<file path="config.mk">
export PLATFORM = asap7
export DESIGN_NAME = mem_arbiter
export DESIGN_NICKNAME = d
export VERILOG_FILES = /design/src/rtl/mem_arbiter.sv
export SDC_FILE = /design/constraint.sdc
export NUM_CORES = 1
export LEC_CHECK = 0
export ABC_CLOCK_PERIOD_IN_PS = 530
export BUFFER_PORTS_ARGS = -buffer_cell BUFx3_ASAP7_75t_R
export CAP_MARGIN = 10
export CORE_UTILIZATION = 35
export CORNER = BC
export DETAILED_ROUTE_END_ITERATION = 7
export GPL_TIMING_DRIVEN = 0
export PLACE_DENSITY = 0.63
export SETUP_SLACK_MARGIN = 30.0
export SKIP_CTS_REPAIR_TIMING = 1
export SLEW_MARGIN = 10
export SYNTH_ARGS = -nofsm -noshare
export SYNTH_HDL_FRONTEND = slang
export SYNTH_SLANG_ARGS = --single-unit
</file>
<file path="constraint.sdc">
# times in ps, capacitances in fF
create_clock -name CLK -period 530 [get_ports CLK]
set_clock_uncertainty 10 [all_clocks]
set_input_delay 106 -clock CLK [delete_from_list [all_inputs] [get_ports CLK]]
set_output_delay 106 -clock CLK [all_outputs]
set_load 2 [all_outputs]
</file>
<file path="src/rtl/mem_arbiter.sv">
// Shares a single-port memory between the CPU and a DMA/debug requester.
// The CPU has default priority; a starvation timer and a burst limit guarantee DMA progress.
module mem_arbiter #(
  parameter int unsigned STARVE_LIMIT = 4,
  parameter int unsigned MAX_BURST    = 4
) (
  input  logic        CLK,
  input  logic        R,
  input  logic        cpu_req,
  input  logic        cpu_we,
  input  logic [15:0] cpu_addr,
  input  logic [7:0]  cpu_wdata,
  output logic        cpu_rdy,
  input  logic        dma_req,
  input  logic        dma_we,
  input  logic [15:0] dma_addr,
  input  logic [7:0]  dma_wdata,
  output logic        dma_rdy,
  output logic [7:0]  rdata,
  output logic [15:0] mem_addr,
  output logic        mem_we,
  output logic [7:0]  mem_wdata,
  input  logic [7:0]  mem_rdata,
  output logic        dma_owner,
  output logic [15:0] stall_cnt
);

  typedef enum logic {PRI_CPU, PRI_DMA} pri_t;

  localparam logic [3:0] WAIT_LAST  = 4'(STARVE_LIMIT - 1);
  localparam logic [3:0] BURST_LAST = 4'(MAX_BURST - 1);

  pri_t       pri;
  logic [3:0] wait_cnt;
  logic [3:0] burst_cnt;
  logic       grant_dma;

  // Grant is qualified by R so a write is suppressed as soon as reset asserts.
  always_comb begin
    grant_dma = R && dma_req && (!cpu_req || (pri == PRI_DMA));
    dma_owner = grant_dma;
    dma_rdy   = grant_dma;
    cpu_rdy   = R && !(cpu_req && grant_dma);
    mem_addr  = grant_dma ? dma_addr  : cpu_addr;
    mem_wdata = grant_dma ? dma_wdata : cpu_wdata;
    mem_we    = R && (grant_dma ? (dma_we && dma_req) : (cpu_we && cpu_req));
    rdata     = mem_rdata;
  end

  always_ff @(posedge CLK or negedge R) begin
    if (!R) begin
      pri       <= PRI_CPU;
      wait_cnt  <= '0;
      burst_cnt <= '0;
      stall_cnt <= '0;
    end else begin
      if (cpu_req && !cpu_rdy && (stall_cnt != '1))
        stall_cnt <= stall_cnt + 16'd1;

      case (pri)
        PRI_CPU: begin
          if (dma_req && !grant_dma) begin
            if (wait_cnt == WAIT_LAST) begin
              pri      <= PRI_DMA;
              wait_cnt <= '0;
            end else begin
              wait_cnt <= wait_cnt + 4'd1;
            end
          end else begin
            wait_cnt <= '0;
          end
        end
        PRI_DMA: begin
          if (!dma_req || (burst_cnt == BURST_LAST)) begin
            pri       <= PRI_CPU;
            burst_cnt <= '0;
          end else begin
            burst_cnt <= burst_cnt + 4'd1;
          end
        end
        default: pri <= PRI_CPU;
      endcase
    end
  end

endmodule

</file>
==> results_dict.tcl, run 1 <==
set metrics [dict create \
    powerDensity_nw_per_um2 7940 \
    root_buffer "BUFx2" \
    cts.reportedPaths.clkPinSlew_ps 31 \
    synth_top_area_cell "DFFASRHQNx1" \
    critPathSlowestCell "BUFx2" \
    tightestPinTransition_ps 63.5 \
    first_pass_iters 3 \
    design.core.area_sq_um 70.5 \
    drive_gt1_frac 0.444 \
    final_common_cell "BUFx3" \
    critPathMaxFanout 26 \
    clock_sinks 25 \
    syn_to_final_growth_pct 48.3 \
    worst_slack_ps 120 \
    dp_slack_ps 122 \
    max-vdd-ir-drop_v 0.00169 \
    final_cell_mix "BUFx3, AO21x1, AND3x1" \
    cp_common_cell "BUFx2" \
    power.total_mw 0.296 \
    hold_path.class "register to register" \
    required_ps 414 \
    maxCapViolations 0 \
    hold_viol 0 \
    die-area_sq_um 110 \
    synthCells 209 \
    drc 0 \
    netlist_area_sq_um 25.2 \
    rsz0062_at_grt "false" \
    synth-seq-cells 25 \
    status "completed" \
    drt-initial-drc-count 79 \
    cts_max_path_buffers 2 \
    die_h_um 10.5 \
    start_kind "input port" \
    synth_seq_area_share 0.377 \
    fillers 406 \
    slew_violations 0 \
    worstSkewPairLatency_ps 37 \
    cellLeakagePower_nw 20.7 \
    boundaryPins 114 \
    wl_per_cell_um 1.62 \
    cpPeakStageDelay_ps 32 \
    synth_area_per_cell_sq_um 0.120 \
    whs_ps 30.0 \
    dr_total_vias 2349 \
    grt_pass1_vias 2133 \
    yosysWarnings 1 \
    grt_pass1_wl_um 1020 \
    setup.worst_path.class "input port to output port" \
    hpwl_um 536 \
    ys_async_sr_fraction 1.00 \
    synthTopCellsByArea "DFFASRHQNx1, AO21x1, AND3x1" \
    worstPathArrival_ps 294 \
    finalSetupTns_ps 0 \
    final_util 0.529 \
    max_clock_freq_ghz 2.44 \
    antenna_left 0 \
    h-tree-depth 1 \
    grt_max_degree 27 \
    ys.flop_type "DFFASRHQNx1" \
    relSlewSlack 0.802 \
    totalWireLength_um 652 \
    post-route-period-util 0.773 \
    cts_tree "built" \
    die_w_um 10.5 \
    synth_cell_types 24 \
    port-buffer-count 103 \
    start_util 0.357 \
    setup_viol_count_final 0 \
    numCtsBuffers 3 \
    overflow 0 \
    nets 403 \
    path_cells "BUFx3 -> BUFx2 -> INVx1 -> OR3x1 -> BUFx2 -> BUFx2 -> INVx1 -> BUFx2 -> BUFx3" \
    min_period_ps 410 \
    yosysTopAreaCellShare 0.377 \
    vias_per_cell 5.84 \
    track_usage 0.0703 \
    row_count 31 \
    num_antenna_cells 0 \
    place.gp.congestion 0.528 \
    cp-end-kind "output port" \
]
-- cells in the mapped netlist, types with 2 or more instances --
cell type / n
AND5x1: 2
AO21x1: 36
OA21x2: 8
XNOR2x2: 6
NOR2x1: 8
NAND2x1: 2
AND4x1: 4
INVx1: 30
AND2x2: 4
AOI21x1: 5
OR3x1: 11
OR4x1: 5
AND3x1: 31
DFFASRHQNx1: 25
BUFx3: 2
OR2x2: 3
AO32x1: 2
OAI21x1: 2
BUFx2: 18
-- registers in the layout, indices dropped and copies added, names as in the netlist --
| signal | count |
|---|---|
| stall_cnt | 16 |
| pri | 1 |
| burst_cnt | 4 |
| wait_cnt | 4 |
-- critical path: cells and delay by family --
family,cells,cell delay (ps)
buffers and inverters,8,156
AND/OR/NAND/NOR,1,21
-- cell families (layout without fill, tap and decap cells) --
kind of cell | count (synthesis) | count (layout) | share of synthesized area
XOR/XNOR | 6 | 6 | 0.0383
other | 1 | 25 | 0.00174
flip-flops | 25 | 25 | 0.377
AND/OR/NAND/NOR | 73 | 73 | 0.267
AO/OA/AOI/OAI | 54 | 54 | 0.205
buffers and inverters | 50 | 157 | 0.111
-- final timing paths --
kind / start / endpoint / slack, ps / cells after the start
setup / recovery: R / dma_rdy / 120 / 9
hold / removal: stall_cnt[15] / stall_cnt[15] / 30 / 1
setup reg to reg: stall_cnt[0] / stall_cnt[13] / 312 / 5
hold reg to reg: stall_cnt[15] / stall_cnt[15] / 30 / 1
max in group asynchronous: R / wait_cnt[3] / 433 / 1
min in group asynchronous: R / stall_cnt[13] / 56 / 1
-- stage by stage --
| stage | instance area (sq um) | cells |
|---|---|---|
| 2_1_floorplan | 26.2 | 233 |
| 3_3_place_gp | 37.0 | 398 |
| 3_5_place_dp | 37.0 | 398 |
| 4_1_cts | 37.3 | 402 |
| 5_1_grt | 37.3 | 402 |
| 6_report | 37.3 | 402 |
-- cell type report --
| cell class | instances | area, sq um | share of cell area |
|---|---|---|---|
| Clock buffer | 4 | 0.292 | 0.00782 |
| Sequential cell | 25 | 9.48 | 0.254 |
| Buffer | 20 | 1.49 | 0.0399 |
| Multi-Input combinational cell | 133 | 12.8 | 0.344 |
| Timing Repair Buffer | 103 | 9.01 | 0.242 |
| Inverter | 30 | 1.31 | 0.0352 |
| Tap cell | 62 | 1.81 | 0.0485 |
| Tie cell | 25 | 1.09 | 0.0293 |
-- power breakdown --
part / total (mW) / internal [mW] / switching [mW]
Clock: 0.0313 / 0.0102 / 0.0211
Combinational: 0.150 / 0.0834 / 0.0667
Sequential: 0.115 / 0.0909 / 0.0238
Total: 0.296 / 0.184 / 0.112
-- layer usage --
layer / routed length (um) / track usage / up-vias / share of wire
M7: 0 / 0 / - / 0
M6: 0 / 0 / 0 / 0
M5: 35 / 0.0245 / 0 / 0.054
M4: 92 / 0.0327 / 47 / 0.14
M3: 264 / 0.120 / 153 / 0.40
M2: 260 / 0.170 / 1207 / 0.40
M1: - / - / 942 / -
Power figures use the tool's default switching activity.
==> run 2, diff against run 1 <==
ABC_AREA = 1   (was not set)
ABC_CLOCK_PERIOD_IN_PS = 340   (was 530)
clock period = 340 ps   (was 530 ps; I/O delays follow)
==> run 2 against run 1 <==
Effect of this change: cell count up 8.0%; via count increased by 6.1%; sequential share of layout area is 2.8 points lower; largest power group unchanged; highest routed layer unchanged.
==> results_dict.tcl, run 2 <==
set metrics [dict create \
    drive_gt1_frac 0.443 \
    yosysTopAreaCellShare 0.327 \
    boundaryPins 114 \
    cts_max_path_buffers 2 \
    synth_area_per_cell_sq_um 0.125 \
    totalWireLength_um 715 \
    powerDensity_nw_per_um2 10000 \
    max-vdd-ir-drop_v 0.00276 \
    grt_max_degree 31 \
    overflow 0 \
    synthTopCellsByArea "DFFASRHQNx1, AND3x1, AO21x1" \
    first_pass_iters 2 \
    critPathMaxFanout 10 \
    drt-initial-drc-count 23 \
    cellLeakagePower_nw 24.0 \
    place.gp.congestion 0.498 \
    clock_sinks 25 \
    hpwl_um 583 \
    slew_violations 0 \
    final_common_cell "BUFx3" \
    synth-seq-cells 25 \
    rsz0062_at_grt "false" \
    die_w_um 11.1 \
    drc 0 \
    ys.flop_type "DFFASRHQNx1" \
    largest_reg_flops 16 \
    post-route-period-util 0.882 \
    reg2regPathDepth 8 \
    whs_ps 13.5 \
    synth_top_area_cell "DFFASRHQNx1" \
    row_count 33 \
    setup.worst_path.class "register to output port" \
    finalSetupTns_ps 0 \
    grt_pass1_vias 2285 \
    numCtsBuffers 3 \
    max_clock_freq_ghz 3.33 \
    fillers 466 \
    setup_viol_count_final 0 \
    reg_top3 "stall_cnt (16), burst_cnt (4), wait_cnt (4)" \
    cts_tree "built" \
    grt_pass1_wl_um 1110 \
    die_h_um 11.1 \
    relSlewSlack 0.778 \
    hold_viol 0 \
    port-buffer-count 105 \
    yosysWarnings 1 \
    antenna_left 0 \
    synth_seq_area_share 0.327 \
    start_kind "register" \
    track_usage 0.0691 \
    power.total_mw 0.419 \
    synthCells 232 \
    start_util 0.360 \
    syn_to_final_growth_pct 44.8 \
    cp-end-kind "output port" \
    hold_path.class "input port to async pin" \
    synth.most_common_cell "AND3x1" \
    cts.reportedPaths.clkPinSlew_ps 34 \
    root_buffer "BUFx2" \
    vias_per_cell 5.74 \
    min_period_ps 300 \
    h-tree-depth 1 \
    wl_per_cell_um 1.65 \
    worstSkewPairLatency_ps 38 \
    final_cell_mix "BUFx3, AND3x1, AO21x1" \
    netlist_area_sq_um 29.0 \
    num_antenna_cells 0 \
    die-area_sq_um 123 \
    top_register "stall_cnt" \
    ys_async_sr_fraction 1.00 \
    required_ps 262 \
    synth_common_cells "AND3x1, AO21x1, NAND2x1, DFFASRHQNx1, INVx1" \
    design.core.area_sq_um 80.4 \
    worstPathArrival_ps 222 \
    tightestPinTransition_ps 70.9 \
    maxCapViolations 0 \
    final_util 0.522 \
    dr_total_vias 2492 \
    nets 431 \
    synth_cell_types 28 \
    status "completed" \
]
## run 2: metrics by stage
step | instance area (sq um) | worst slack, ps | instances
2_1_floorplan | 30.0 | 93.7 | 256
3_3_place_gp | 41.1 | 36.0 | 427
3_5_place_dp | 41.1 | 37.1 | 427
4_1_cts | 41.6 | 23.8 | 431
5_1_grt | 41.9 | 30.7 | 434
6_report | 41.9 | 40.1 | 434
## run 2: metal layers
metal	vias up	routed length, um	global-route usage
M4	26	120	0.0292
M2	1310	292	0.177
M6	0	0	0
M1	997	-	-
M3	159	285	0.118
M5	0	17	0.0160
M7	-	0	0
## run 2: final timing paths
check | startpoint | endpoint | slack, ps
max reg2reg | pri | stall_cnt[15] | 111
min in group CLK | wait_cnt[3] | wait_cnt[3] | 31
min | R | stall_cnt[0] | 14
max | pri | mem_addr[11] | 40
min reg2reg | wait_cnt[3] | wait_cnt[3] | 31
max in group asynchronous | R | burst_cnt[3] | 286
## run 2: where the power goes
| group | internal [mW] | switching [mW] | leakage, nW | total, mW |
|---|---|---|---|---|
| clock | 0.0322 | 0.0361 | 0.359 | 0.0683 |
| sequential | 0.115 | 0.0369 | 2.71 | 0.152 |
| combinational | 0.114 | 0.0852 | 20.9 | 0.199 |
| total | 0.261 | 0.158 | 24.0 | 0.419 |
## run 2: area by class of cell
type | instances | area [sq um] | area share
buffer | 17 | 1.53 | 0.0365
clock buffer | 4 | 0.452 | 0.0108
inverter | 26 | 1.21 | 0.0289
multi-input combinational | 163 | 16.8 | 0.400
sequential | 25 | 9.48 | 0.226
tap | 66 | 1.92 | 0.0459
tie | 25 | 1.09 | 0.0261
timing repair buffer | 108 | 9.48 | 0.226
## run 2: logic make-up (layout without fill, tap and decap cells)
kind of cell,count (synthesis),in the layout,synth area share
AND/OR/NAND/NOR,91,91,0.293
AO/OA/AOI/OAI,58,58,0.206
buffers and inverters,43,155,0.0947
flip-flops,25,25,0.327
XOR/XNOR,14,14,0.0775
other,1,25,0.00151
## run 2: critical path, cell delays in order, from the launching register on
cell	delay, ps
DFFASRHQNx1	65
NAND2x2	27
AND2x2	23
INVx2	12
BUFx3	21
AO21x1	18
BUFx3	14
==> run 3, diff against run 2 <==
REMOVE_ABC_BUFFERS = 1   (was not set)
==> run 3 against run 2 <==
Effect of this change: sequential power about the same; non-clock buffer count fell by 21; first-iteration DRC count grew 26%; critical path depth grew 1; critical endpoint is now mem_we; via count fell by 2.6%; global-route usage is 0.46 points lower; largest power group unchanged; routed wire length shrank 2.5%.
==> results_dict.tcl, run 3 (synthesis results as in run 2) <==
set metrics [dict create \
    status "completed" \
    cts.reportedPaths.clkPinSlew_ps 34 \
    start_kind "input port" \
    cts_max_path_buffers 2 \
    antenna_left 0 \
    setup.worst_path.class "input port to output port" \
    num_antenna_cells 0 \
    grt_pass1_vias 2207 \
    min_period_ps 303 \
    hpwl_um 531 \
    die_w_um 11.1 \
    worstSkewPairLatency_ps 38 \
    switchingPower_mw 0.157 \
    whs_ps 15.8 \
    drive_gt1_frac 0.410 \
    row_count 33 \
    place.gp.congestion 0.518 \
    layoutNonFillerInstCount 415 \
    grt_max_degree 31 \
    reg2regPathDepth 7 \
    design.core.area_sq_um 80.4 \
    grt_pass1_wl_um 1050 \
    nets 412 \
    drt-initial-drc-count 29 \
    h-tree-depth 1 \
    p_comb_frac 0.486 \
    die-area_sq_um 123 \
    wl_m2_um 293 \
    die_h_um 11.1 \
    tightestPinTransition_ps 79.2 \
    maxCapViolations 0 \
    numCtsBuffers 3 \
    hold_path.class "input port to async pin" \
    required_ps 262 \
    post_dp_cell_area_sq_um 39.0 \
    totalWireLength_um 697 \
    syn_to_final_growth_pct 39.2 \
    vias_per_cell 5.85 \
    first_pass_iters 3 \
    worstPathArrival_ps 225 \
    max_clock_freq_ghz 3.30 \
    rsz0062_at_grt "false" \
    clockPowerShare 0.130 \
    overflow 0 \
    largest_reg_flops 16 \
    cellLeakagePower_nw 22.9 \
    slew_violations 0 \
    root_buffer "BUFx2" \
    relSlewSlack 0.753 \
    final_common_cell "BUFx3" \
    wl_per_cell_um 1.68 \
    power.total_mw 0.396 \
    max-vdd-ir-drop_v 0.00257 \
    final_cell_mix "BUFx3, AND3x1, AO21x1, NAND2x1" \
    final_util 0.502 \
    dr_wl_m3_um 284 \
    cp-end-kind "output port" \
    boundaryPins 114 \
    dr_total_vias 2426 \
    setup_viol_count_final 0 \
    stdcell_area_sq_um 40.3 \
    switching_share 0.397 \
    fillers 439 \
    start_util 0.360 \
    hold_viol 0 \
    top_layer "M6" \
    regArea_sq_um 9.48 \
    intPower_mw 0.239 \
    wl_m4_um 99 \
    cts_tree "built" \
    reg_top3 "stall_cnt (16), burst_cnt (4), wait_cnt (4)" \
    seqPwrFrac 0.384 \
    port-buffer-count 97 \
    dp_cells 403 \
    powerDensity_nw_per_um2 9820 \
    top_register "stall_cnt" \
    critPathMaxFanout 31 \
    multi_input_area_sq_um 17.1 \
    drc 0 \
    clock_sinks 25 \
    post-route-period-util 0.890 \
    track_usage 0.0645 \
]
run 3: worst paths after layout:
| path | slack, ps | to | from |
|---|---|---|---|
| max | 37 | mem_we | R |
| max reg2reg | 89 | stall_cnt[0] | pri |
| min | 16 | stall_cnt[0] | R |
| min reg2reg | 31 | wait_cnt[3] | wait_cnt[3] |
| min in group CLK | 31 | wait_cnt[3] | wait_cnt[3] |
| max in group asynchronous | 284 | stall_cnt[10] | R |
run 3: critical path: stages:
cell and delay [ps]:
BUFx4f 24, AND2x6 30, AND2x2 20, INVx4 19, AND3x1 23, OA21x2 16, BUFx3 14
run 3: metrics by stage:
stage          TNS, ps  worst slack, ps
4_1_cts           -568            -35.7
6_report             0             37.3
3_5_place_dp     -11.3            -11.3
3_3_place_gp     -12.1            -12.1
2_1_floorplan        0             42.6
5_1_grt              0             33.9
run 3: per-layer routing:
layer / vias to the layer above / GRT usage
M1: 961 / -
M2: 1287 / 0.157
M3: 145 / 0.116
M4: 25 / 0.0260
M5: 8 / 0.0140
M6: 0 / 0.00522
M7: - / 0
run 3: cell type report:
| cell class | instances | share of cell area |
|---|---|---|
| repair buffers | 104 | 0.228 |
| multi-input cells | 165 | 0.424 |
| well taps | 66 | 0.0478 |
| inverters | 26 | 0.0308 |
| clock inverters | 1 | 0.00217 |
| flip-flops and latches | 25 | 0.235 |
| tie cells | 25 | 0.0271 |
| clock buffers | 3 | 0.00543 |
run 3: power groups by stage:
| stage | sequential, mW | combinational (mW) | clock [mW] |
|---|---|---|---|
| finish | 0.152 | 0.192 | 0.0516 |
| global route | 0.155 | 0.201 | 0.0550 |
| CTS | 0.152 | 0.189 | 0.0526 |
| detailed placement | 0.155 | 0.189 | 0 |
| global placement | 0.154 | 0.188 | 0 |
| floorplan | 0.151 | 0.125 | 0 |
